### config.mk
export PLATFORM = asap7
export DESIGN_NAME = tick_downcounter
export DESIGN_NICKNAME = d
export VERILOG_FILES = /design/src/rtl/tick_downcounter_pkg.sv /design/src/rtl/tick_gen.sv /design/src/rtl/tick_downcounter.sv
export SDC_FILE = /design/constraint.sdc
export NUM_CORES = 1
export LEC_CHECK = 0
export BUFFER_PORTS_ARGS = -buffer_cell BUFx2_ASAP7_75t_R
export CAP_MARGIN = 20
export CELL_PAD_IN_SITES_DETAIL_PLACEMENT = 1
export CELL_PAD_IN_SITES_GLOBAL_PLACEMENT = 2
export CORE_MARGIN = 0.5
export CORE_UTILIZATION = 35
export CORNER = BC
export DETAILED_ROUTE_END_ITERATION = 16
export GPL_ROUTABILITY_DRIVEN = 0
export MAX_ROUTING_LAYER = M5
export PLACE_DENSITY = 0.72
export SLEW_MARGIN = 40
export SYNTH_ARGS = -nofsm -noshare
export SYNTH_HDL_FRONTEND = slang
export SYNTH_HIERARCHICAL = 1
export SYNTH_MINIMUM_KEEP_SIZE = 0
export SYNTH_SLANG_ARGS = --single-unit
### constraint.sdc
# times in ps, capacitances in fF
create_clock -name clk -period 300 [get_ports clk]
set_clock_uncertainty 10 [all_clocks]
set_input_delay 30 -clock clk [delete_from_list [all_inputs] [get_ports clk]]
set_output_delay 30 -clock clk [all_outputs]
set_load 10 [all_outputs]
### src/rtl/tick_downcounter_pkg.sv
// Shared constants for the tick-gated down-counter
// and the display blocks that reuse its time base.
package tick_downcounter_pkg;

  localparam logic MODE_WRAP = 1'b0;
  localparam logic MODE_SAT  = 1'b1;

  // 100 MHz board clock divided down to a 1 Hz strobe
  localparam int TICK_DIV_BOARD = 100_000_000;

endpackage

### src/rtl/tick_gen.sv
// Free-running divider producing a one-cycle strobe
// every TICK_DIV clocks; restart re-phases it.
module tick_gen #(
  parameter int TICK_DIV = 4
) (
  input  logic clk,
  input  logic rst,
  input  logic restart,
  output logic tick
);

  localparam int DW = $clog2(TICK_DIV);
  localparam logic [DW-1:0] LAST = DW'(TICK_DIV - 1);

  logic [DW-1:0] r_div_cnt;
  logic          r_tick;
  logic          w_last;

  assign w_last = (r_div_cnt == LAST);
  assign tick   = r_tick;

  // divider phase and registered strobe
  always_ff @(posedge clk) begin
    if (rst || restart) begin
      r_div_cnt <= '0;
      r_tick    <= 1'b0;
    end else begin
      r_tick    <= w_last;
      r_div_cnt <= w_last ? '0 : r_div_cnt + DW'(1);
    end
  end

endmodule

### src/rtl/tick_downcounter.sv
// Down-counter stepped by the shared slow tick,
// with load, wrap/saturate at zero and tc pulse.
module tick_downcounter
  import tick_downcounter_pkg::*;
#(
  parameter int   WIDTH    = 4,
  parameter int   TICK_DIV = TICK_DIV_BOARD,
  parameter logic MODE     = MODE_WRAP
) (
  input  logic             clk,
  input  logic             rst,
  input  logic             en,
  input  logic             load,
  input  logic [WIDTH-1:0] load_val,
  output logic [WIDTH-1:0] q,
  output logic             tick,
  output logic             tc,
  output logic             zero
);

  logic [WIDTH-1:0] r_q;
  logic             r_tc;
  logic             w_tick;
  logic             w_step;
  logic             w_hit_zero;
  logic [WIDTH-1:0] w_q_nxt;

  tick_gen #(
    .TICK_DIV(TICK_DIV)
  ) u_tick_gen (
    .clk     (clk),
    .rst     (rst),
    .restart (load),
    .tick    (w_tick)
  );

  assign w_step     = en && w_tick;
  assign w_hit_zero = (r_q == WIDTH'(1));

  // value taken on a step: decrement, or wrap/hold at 0
  always_comb begin
    w_q_nxt = r_q - WIDTH'(1);
    if (r_q == '0) begin
      w_q_nxt = (MODE == MODE_WRAP) ? '1 : r_q;
    end
  end

  // count register and terminal-count pulse
  always_ff @(posedge clk) begin
    if (rst) begin
      r_q  <= '0;
      r_tc <= 1'b0;
    end else if (load) begin
      r_q  <= load_val;
      r_tc <= 1'b0;
    end else if (w_step) begin
      r_q  <= w_q_nxt;
      r_tc <= w_hit_zero;
    end else begin
      r_tc <= 1'b0;
    end
  end

  assign q    = r_q;
  assign tc   = r_tc;
  assign tick = w_tick;
  assign zero = (r_q == '0);

endmodule

==> impl_results.md, run 1 <==
- Status: finished clean
- Top cells by area, synth: DFFHQNx1 (43%), AND3x1 (9.4%), NAND2x1 (6.7%)
- IO Count: 15
- Share of cells above drive strength 1: 0.2979
- HPWL after DPL: 324.1 um
- M4 wire length: 26 um
- Worst Setup End Kind: register
- Most frequent cell after synthesis: DFFHQNx1
- Skew-Pair Late Insertion Delay: 38 ps
- Post-synth top cells: DFFHQNx1 (33), AND3x1 (24), NAND2x1 (17)
- Starting Density: 0.3591
- Core area: 62.15 sq um
- Initial DRC Count: 8
- CTS sink cnt: 33
- FFs w/ async S/R, synth: 0
- Top routing layer in use: M5
- Syn_area_per_cell: 0.1337 sq um
- Top cell type's share of synthesized area: 0.4311
- Mapped Nets: 175
- Synth Cell Area: 22.32 sq um
- Via count: 1546
- Pleak: 14.68 nW
- Setup Fix Bufs, Post-CTS: 0
- Clk buf depth: 2
- DRT antenna net count: 0
- Fin nets: 195
- Max Freq: 4091 MHz
- Ys flop type: DFFHQNx1
- TritonCTS clock tree: built
- Worst slew pin tran: 79.86 ps
- First-pass GRT wire length: 690 um
- # diodes: 0
- M2 Routed Length: 156 um
- Fin crit share: 0.8148
- WS Path Type: reg2reg
- Max-slew headroom: 0.7504
- Per-cell routed wire length: 1.663 um
- Crit-path max FO: 12
- Critical path data required time: 328 ps
- RSZ-0062 raised after global routing: no
- DR pass1 iterations: 2
- Drc violations: 0
- Num CTS Buffers: 5
- Resized Gates After CTS: 0
- M3 wire len: 220 um
- Post-synthesis compound-gate area fraction: 0.1012
- Largest net degree at the start of global routing: 13
- Worst-path clk slew: 22 ps
- Leading area contributor after synthesis: DFFHQNx1
- Final Slew Violations: 0
- Post-synthesis adder-cell area fraction: 0
- H-tree levels: 2
- Setup TNS: 0 ps
- Total grt overflow: 0
- Worst EP arrival: 273 ps
- Clock root buffer: BUFx2
- Pwr dens: 11190 mW/mm^2
- Total wire length after detailed routing: 409 um
- Die area: 80.75 sq um
- Unique masters post-synth: 24
- Fin. Hold Viols: 0
- Vias in the first global route: 1561
- Buffers on Ports: 14
- Gate Count Post-Synth: 167
- Die Span X: 8.986 um
- Xor/xnor share of the synthesized area: 0.03592
- Setup crit start kind: register
- Seq/Total Area, Yosys: 0.4311
- Seq cells post-synth: 33
- Final setup viols: 0
- Cell Rows: 29
- Largest family of logic cells by synthesized area: simple AND/OR/NAND/NOR gates
- Synthesis warning total: 33
- Max Cap Viol: 0
- Fin util: 0.4117
- Max IR drop VDD: 2363 uV
- GRT Overall Usage: 0.08993
- Simple-gate share of the synthesized area: 0.3932
- Min-Delay Path Class: in2reg
- Filler cells: 400
- Hold_buf cts: 0
- Area Overhead vs Synth: 14.63%
- Minimum clock period after layout: 244.4 ps
- Post-DR vias/cell: 6.285
- Die height: 8.986 um
[cells by family after synthesis]
logic type	after synthesis
XOR/XNOR	5
AO/OA/AOI/OAI	18
AND/OR/NAND/NOR	95
buffers and inverters	16
flip-flops	33
[power breakdown]
part	internal (mW)	total [mW]	leakage, nW	switching, mW
registers	0.166	0.169	5.43	0.00263
clock network	0.0365	0.0938	0.397	0.0574
logic	0.00947	0.0235	8.86	0.0141
total	0.212	0.286	14.7	0.0741
[routing by layer]
layer,track usage,up-vias
M2,0.1321,865
M4,0.02365,5
M7,-,-
M1,-,636
M5,0.01975,0
M3,0.1567,40
M6,-,0
[sequential cells by signal (all words and copies together) (netlist names)]
| register | cells |
|---|---|
| u_tick_gen/r_div_cnt | 27 |
| q | 4 |
| tc | 1 |
| u_tick_gen/tick | 1 |
[final timing paths]
path / from / endpoint / slack [ps] / depth (start not counted)
max: u_tick_gen/r_div_cnt[0] / u_tick_gen/r_div_cnt[26] / 56 / 6
min: load_val[1] / q[1] / 4 / 3
max reg2reg: u_tick_gen/r_div_cnt[0] / u_tick_gen/r_div_cnt[26] / 56 / 6
min reg2reg: u_tick_gen/r_div_cnt[4] / u_tick_gen/r_div_cnt[4] / 37 / 2
[cells in the final DEF (no fill, tap or decap), drive strengths merged, types with 3 or more instances in the layout]
master	synthesis	final
OR4	13	13
AND3	24	24
AND2	7	7
NAND2	17	17
XNOR2	4	4
DFFHQN	33	33
OR2	8	8
INV	12	13
BUF	4	24
AND4	7	7
OA211	5	5
NOR2	3	3
OR3	13	13
OR5	3	3
OAI21	6	6
[worst max-delay path, cell delays in order, from the launching register on]
cell and delay (ps):
DFFHQNx1 51, OR5x1 46, OR3x1 31, NOR2x2 10
AOI211x1 40, BUFx3 35, AND2x2 19
[final cells by class]
cell class / instances / area [sq um] / share of cell area
multi-input combinational: 118 / 11.84 / 0.4627
sequential: 33 / 9.623 / 0.3761
tap: 58 / 1.691 / 0.06610
timing repair buffer: 17 / 1.283 / 0.05014
clock buffer: 7 / 0.5540 / 0.02165
inverter: 12 / 0.5249 / 0.02051
clock inverter: 1 / 0.07290 / 0.002849
[stage by stage]
step	power, mW	hold slack, ps	instance area (sq um)	instances	setup slack [ps]
2_1_floorplan	0.1924	28.06	22.32	167	79.81
3_3_place_gp	0.1990	36.54	24.96	238	57.40
3_5_place_dp	0.1993	35.93	24.96	238	52.37
4_1_cts	0.2879	2.840	25.59	246	54.95
5_1_grt	0.2930	1.141	25.59	246	45.42
6_report	0.2863	4.121	25.59	246	55.56
Note: power is estimated with default switching activity, not from simulation.
==> run 2, diff against run 1 <==
--- a/config.mk
+++ b/config.mk
@@ -15,7 +15,7 @@
 export DETAILED_ROUTE_END_ITERATION = 16
 export GPL_ROUTABILITY_DRIVEN = 0
 export MAX_ROUTING_LAYER = M5
-export PLACE_DENSITY = 0.72
+export PLACE_DENSITY = 0.75
 export SLEW_MARGIN = 40
 export SYNTH_ARGS = -nofsm -noshare
 export SYNTH_HDL_FRONTEND = slang
==> constraint.sdc (replaced) <==
# times in ps, capacitances in fF
create_clock -name clk -period 200 [get_ports clk]
set_clock_uncertainty 10 [all_clocks]
set_input_delay 20 -clock clk [delete_from_list [all_inputs] [get_ports clk]]
set_output_delay 20 -clock clk [all_outputs]
set_load 10 [all_outputs]
==> run 2 against run 1 <==
The flow now finishes with violations (negative setup slack). Cell count up 20%. Sequential power rose by 50%. First-iteration DRC count grew 25%. Via count rose by 15%. Non-clock buffer count up 48. Maximum frequency grew 17%. Global-route usage increased by 1.4 points. Clock-buffer cell count fell by 1. Utilization increased by 7.9 points.
==> impl_results.md, run 2 (synthesized netlist as in run 1, its figures left out) <==
- Status: finished, violations left
- Violated checks: negative setup slack
- Worst EP arrival: 231 ps
- Share of cells above drive strength 1: 0.4534
- Worst-path clk slew: 26 ps
- Max IR drop VDD: 2560 uV
- Post-DP Area: 28.21 sq um
- Die Span X: 8.986 um
- Vias in the first global route: 1822
- M2 Routed Length: 182 um
- Crit-path max FO: 4
- Skew-Pair Late Insertion Delay: 39 ps
- Max reg flops: 27
- Starting Density: 0.3591
- Post-DR vias/cell: 6.037
- Die area: 80.75 sq um
- Total wire length after detailed routing: 478 um
- Non-filler instance count after layout: 294
- Final setup viols: 17
- Min-Delay Path Class: in2reg
- Fin Hold WS: 6.092 ps
- Worst setup margin: -9.765 ps
- Setup TNS: -56.19 ps
- Fin. Hold Viols: 0
- RSZ-0062 raised after global routing: yes
- Most common cell after layout, fill and taps aside: BUFx3
- CTS sink cnt: 33
- HPWL after DPL: 362.3 um
- Final Slew Violations: 0
- CP Launch Point: u_tick_gen/r_div_cnt[3]
- Largest reg by FF count: u_tick_gen/r_div_cnt
- Total chip power: 0.4664 mW
- H-tree levels: 2
- M3 wire len: 254 um
- Worst Setup End Kind: register
- Filler cells: 441
- Post-Place Setup Slack: -13.40 ps
- DRT antenna net count: 0
- Final Cell Area: 30.49 sq um
- Worst slew pin tran: 39.76 ps
- Drc violations: 0
- Total grt overflow: 0
- Max Cap Viol: 0
- Num CTS Buffers: 5
- Initial DRC Count: 10
- Pwr dens: 15300 mW/mm^2
- Cell Rows: 29
- Dpl cells: 273
- Fin crit share: 1.049
- Clock root buffer: BUFx2
- IO Count: 15
- Max Freq: 4767 MHz
- Area Overhead vs Synth: 36.58%
- Minimum clock period after layout: 209.8 ps
- Min-delay src: load_val[2]
- Per-cell routed wire length: 1.626 um
- Setup crit start kind: register
- Clk buf depth: 2
- RR Startpoint: u_tick_gen/r_div_cnt[3]
- Most frequent cells in the layout: BUFx3 (39), DFFHQNx1 (33), BUFx2 (26), AND3x1 (24), NAND2x1 (17)
- DR pass1 iterations: 3
- First-pass GRT wire length: 787 um
- Fin nets: 243
- M4 wire length: 30 um
- TritonCTS clock tree: built
- Critical path data required time: 221 ps
- Buffers on Ports: 14
- Core area: 62.15 sq um
- Via count: 1775
- Largest net degree at the start of global routing: 12
- Fin util: 0.4905
- # diodes: 0
- Die height: 8.986 um
- GRT Overall Usage: 0.1042
- Pleak: 22.27 nW
- WS Path Type: reg2reg
- Max-slew headroom: 0.8757
## run 2: worst paths after layout
| check | end | slack (ps) | depth (start not counted) |
|---|---|---|---|
| hold reg to reg | u_tick_gen/r_div_cnt[24] | 39 | 2 |
| setup reg to reg | u_tick_gen/r_div_cnt[25] | -10 | 6 |
| hold / removal | q[2] | 6 | 3 |
| setup / recovery | u_tick_gen/r_div_cnt[25] | -10 | 6 |
## run 2: where the power goes
group	internal (mW)	switching, mW	total [mW]
Combinational	0.0223	0.0244	0.0467
Sequential	0.249	0.00319	0.253
Clock	0.0729	0.0941	0.167
Total	0.345	0.122	0.466
## run 2: final cells by class
class	count	area, sq um	area share
inverter	12	0.5249	0.01722
clock inverter	2	0.1458	0.004782
timing repair buffer	65	5.905	0.1937
tap	58	1.691	0.05548
sequential	33	9.623	0.3156
multi-input combinational	118	12.00	0.3936
clock buffer	6	0.5978	0.01961
## run 2: worst max-delay path: stages (launching register included)
cell and delay [ps]:
DFFHQNx1 42, OR5x1 42, OR4x1 36, BUFx3 19, OR3x1 24, NAND2x1 10
AND3x1 18
## run 2: per-layer routing
metal,vias up,part of all wire,GRT usage
M1,732,-,-
M2,964,0.38,0.1612
M3,65,0.53,0.1727
M4,14,0.063,0.02575
M5,0,0.025,0.02743
M6,0,0,-
M7,-,0,-
## run 2: what timing repair did
item                                    CTS  global route
endpoints found under the setup margin   18            24
hold buffers                              7             0
gates cloned                              1             0
hold endpoints to repair                  8             0
pin swaps                                11            12
setup buffers                             4             1
resized for setup                         6             4
==> run 3, diff against run 2 <==
--- a/config.mk
+++ b/config.mk
@@ -22,3 +22,4 @@
 export SYNTH_HIERARCHICAL = 1
 export SYNTH_MINIMUM_KEEP_SIZE = 0
 export SYNTH_SLANG_ARGS = --single-unit
+export TNS_END_PERCENT = 5
==> run 3 against run 2 <==
The flow still finishes with violations (negative setup slack). Sequential power about the same. Final area decreased by 3.1%. Register-to-register slack barely moved. Worst hold slack worse by 3.6 ps. Global-route usage down 0.058 points. Combinational power fell by 8.4%. Cell count fell by 1.4%.
==> impl_results.md, run 3 (synthesized netlist as in run 1, its figures left out) <==
- Status: finished, violations left
- Violated checks: negative setup slack
- GRT Overall Usage: 0.1037
- HPWL after DPL: 365.6 um
- Buffers on Ports: 14
- RSZ-0062 raised after global routing: yes
- Max-slew headroom: 0.8764
- TritonCTS clock tree: built
- Min-Delay Path Class: in2reg
- Cell-internal power: 0.3211 mW
- Largest net degree at the start of global routing: 10
- Max IR drop VDD: 3315 uV
- Post-Place Setup Slack: -18.03 ps
- Crit path cell chain: OR5x1 > OR4x2 > OR4x1 > XNOR2x2 > AND2x2
- Total chip power: 0.4285 mW
- Core area: 62.15 sq um
- Critical path data required time: 220 ps
- Minimum clock period after layout: 209.4 ps
- Post-DR vias/cell: 5.917
- Die height: 8.986 um
- Vias in the first global route: 1793
- Fin Hold WS: 2.446 ps
- Starting Density: 0.3591
- Worst setup margin: -9.376 ps
- Final Slew Violations: 0
- Cell Rows: 29
- CTS sink cnt: 33
- Worst path bufs/invs: 0
- H-tree levels: 2
- Max reg flops: 27
- Area Overhead vs Synth: 32.40%
- Filler cells: 424
- Die area: 80.75 sq um
- P_sw: 0.1074 mW
- Switching Fraction: 0.2506
- CP Launch Point: u_tick_gen/r_div_cnt[4]
- Setup TNS: -44.46 ps
- Final setup viols: 13
- Area of the multi-input gates: 11.88 sq um
- Max Cap Viol: 0
- Share of cells above drive strength 1: 0.4440
- Register area: 9.623 sq um
- CP top delay family: simple AND/OR/NAND/NOR gates
- Most frequent cells in the layout: BUFx3 (39), DFFHQNx1 (33), BUFx2 (26), AND3x1 (24), NAND2x1 (17)
- Total grt overflow: 0
- DRT antenna net count: 0
- Crit path to: u_tick_gen/r_div_cnt[26]
- Reg2Reg Setup Slack: -9 ps
- Per-cell routed wire length: 1.624 um
- Pwr dens: 14500 mW/mm^2
- Initial DRC Count: 29
- Fin util: 0.4755
- Most common cell after layout, fill and taps aside: BUFx3
- Skew-Pair Late Insertion Delay: 37 ps
- Pleak: 20.88 nW
- Sequential fraction of design power: 0.590
- Via count: 1716
- Total wire length after detailed routing: 471 um
- Power share of the clock group: 0.310
- RR Startpoint: u_tick_gen/r_div_cnt[4]
- Worst EP arrival: 230 ps
- Worst Setup End Kind: register
- Critical path's slowest cell: OR5x1
- Worst Reg-to-Reg Cells: 5
- WS Path Type: reg2reg
- IO Count: 15
- Drc violations: 0
- Min-delay src: load
- First-pass GRT wire length: 789 um
- CP max stage delay: 42 ps
- Clk buf depth: 2
- DR pass1 iterations: 3
- Levels on crit path: 5
- Comb pwr share: 0.100
- Fin crit share: 1.047
- Largest reg by FF count: u_tick_gen/r_div_cnt
- Clock root buffer: BUFx2
- Worst-path clk slew: 21 ps
- Fin nets: 240
- Fin. Hold Viols: 0
- # diodes: 0
- Worst slew pin tran: 39.56 ps
- Crit-path max FO: 7
- Max Freq: 4776 MHz
- Setup crit start kind: register
- Num CTS Buffers: 5
- Die Span X: 8.986 um
- RR Endpoint: u_tick_gen/r_div_cnt[26]
run 3: area by class of cell:
cell class                 instances  share of cell area
sequential                        33              0.3256
inverter                          12             0.01776
clock buffer                       7             0.01875
multi-input combinational        118              0.4021
tap                               58             0.05723
timing repair buffer              62              0.1786
run 3: layer usage:
metal / routed length, um / vias to the layer above / GRT usage
M6: 0 / 0 / -
M2: 195 / 927 / 0.1681
M5: 11 / 0 / 0.02852
M7: 0 / - / -
M3: 240 / 52 / 0.1655
M4: 23 / 12 / 0.02417
M1: - / 725 / -
run 3: worst min-delay path by stage:
| stage | end | slack (ps) | cells after the start |
|---|---|---|---|
| after floorplan | tc | 18 | 2 |
| after global placement | q[1] | 34 | 3 |
| after detailed placement | q[1] | 35 | 3 |
| after CTS | tc | 0.9 | 3 |
| after global routing | q[2] | 0.4 | 2 |
| final | q[2] | 2 | 2 |
run 3: per-stage QoR:
stage / instance area (sq um) / cells
2_1_floorplan: 22.32 / 167
3_3_place_gp: 28.02 / 273
3_5_place_dp: 28.02 / 273
4_1_cts: 29.38 / 288
5_1_grt: 29.55 / 290
6_report: 29.55 / 290
run 3: power groups by stage:
stage	Sequential (mW)	Clock [mW]	Combinational, mW
final	0.253	0.133	0.0428
after global routing	0.253	0.143	0.0444
after CTS	0.253	0.136	0.0426
after detailed placement	0.263	0	0.0372
after global placement	0.263	0	0.0368
after floorplan	0.263	0	0.0255
run 3: what timing repair did:
item                                    in CTS  in global routing
endpoints found under the setup margin      24                 24
setup buffers                                2                  1
gates resized for setup                      8                  1
hold buffers                                 5                  1
endpoints found under the hold margin        4                  1
cloned                                       1                  0
pin swaps                                    9                  4
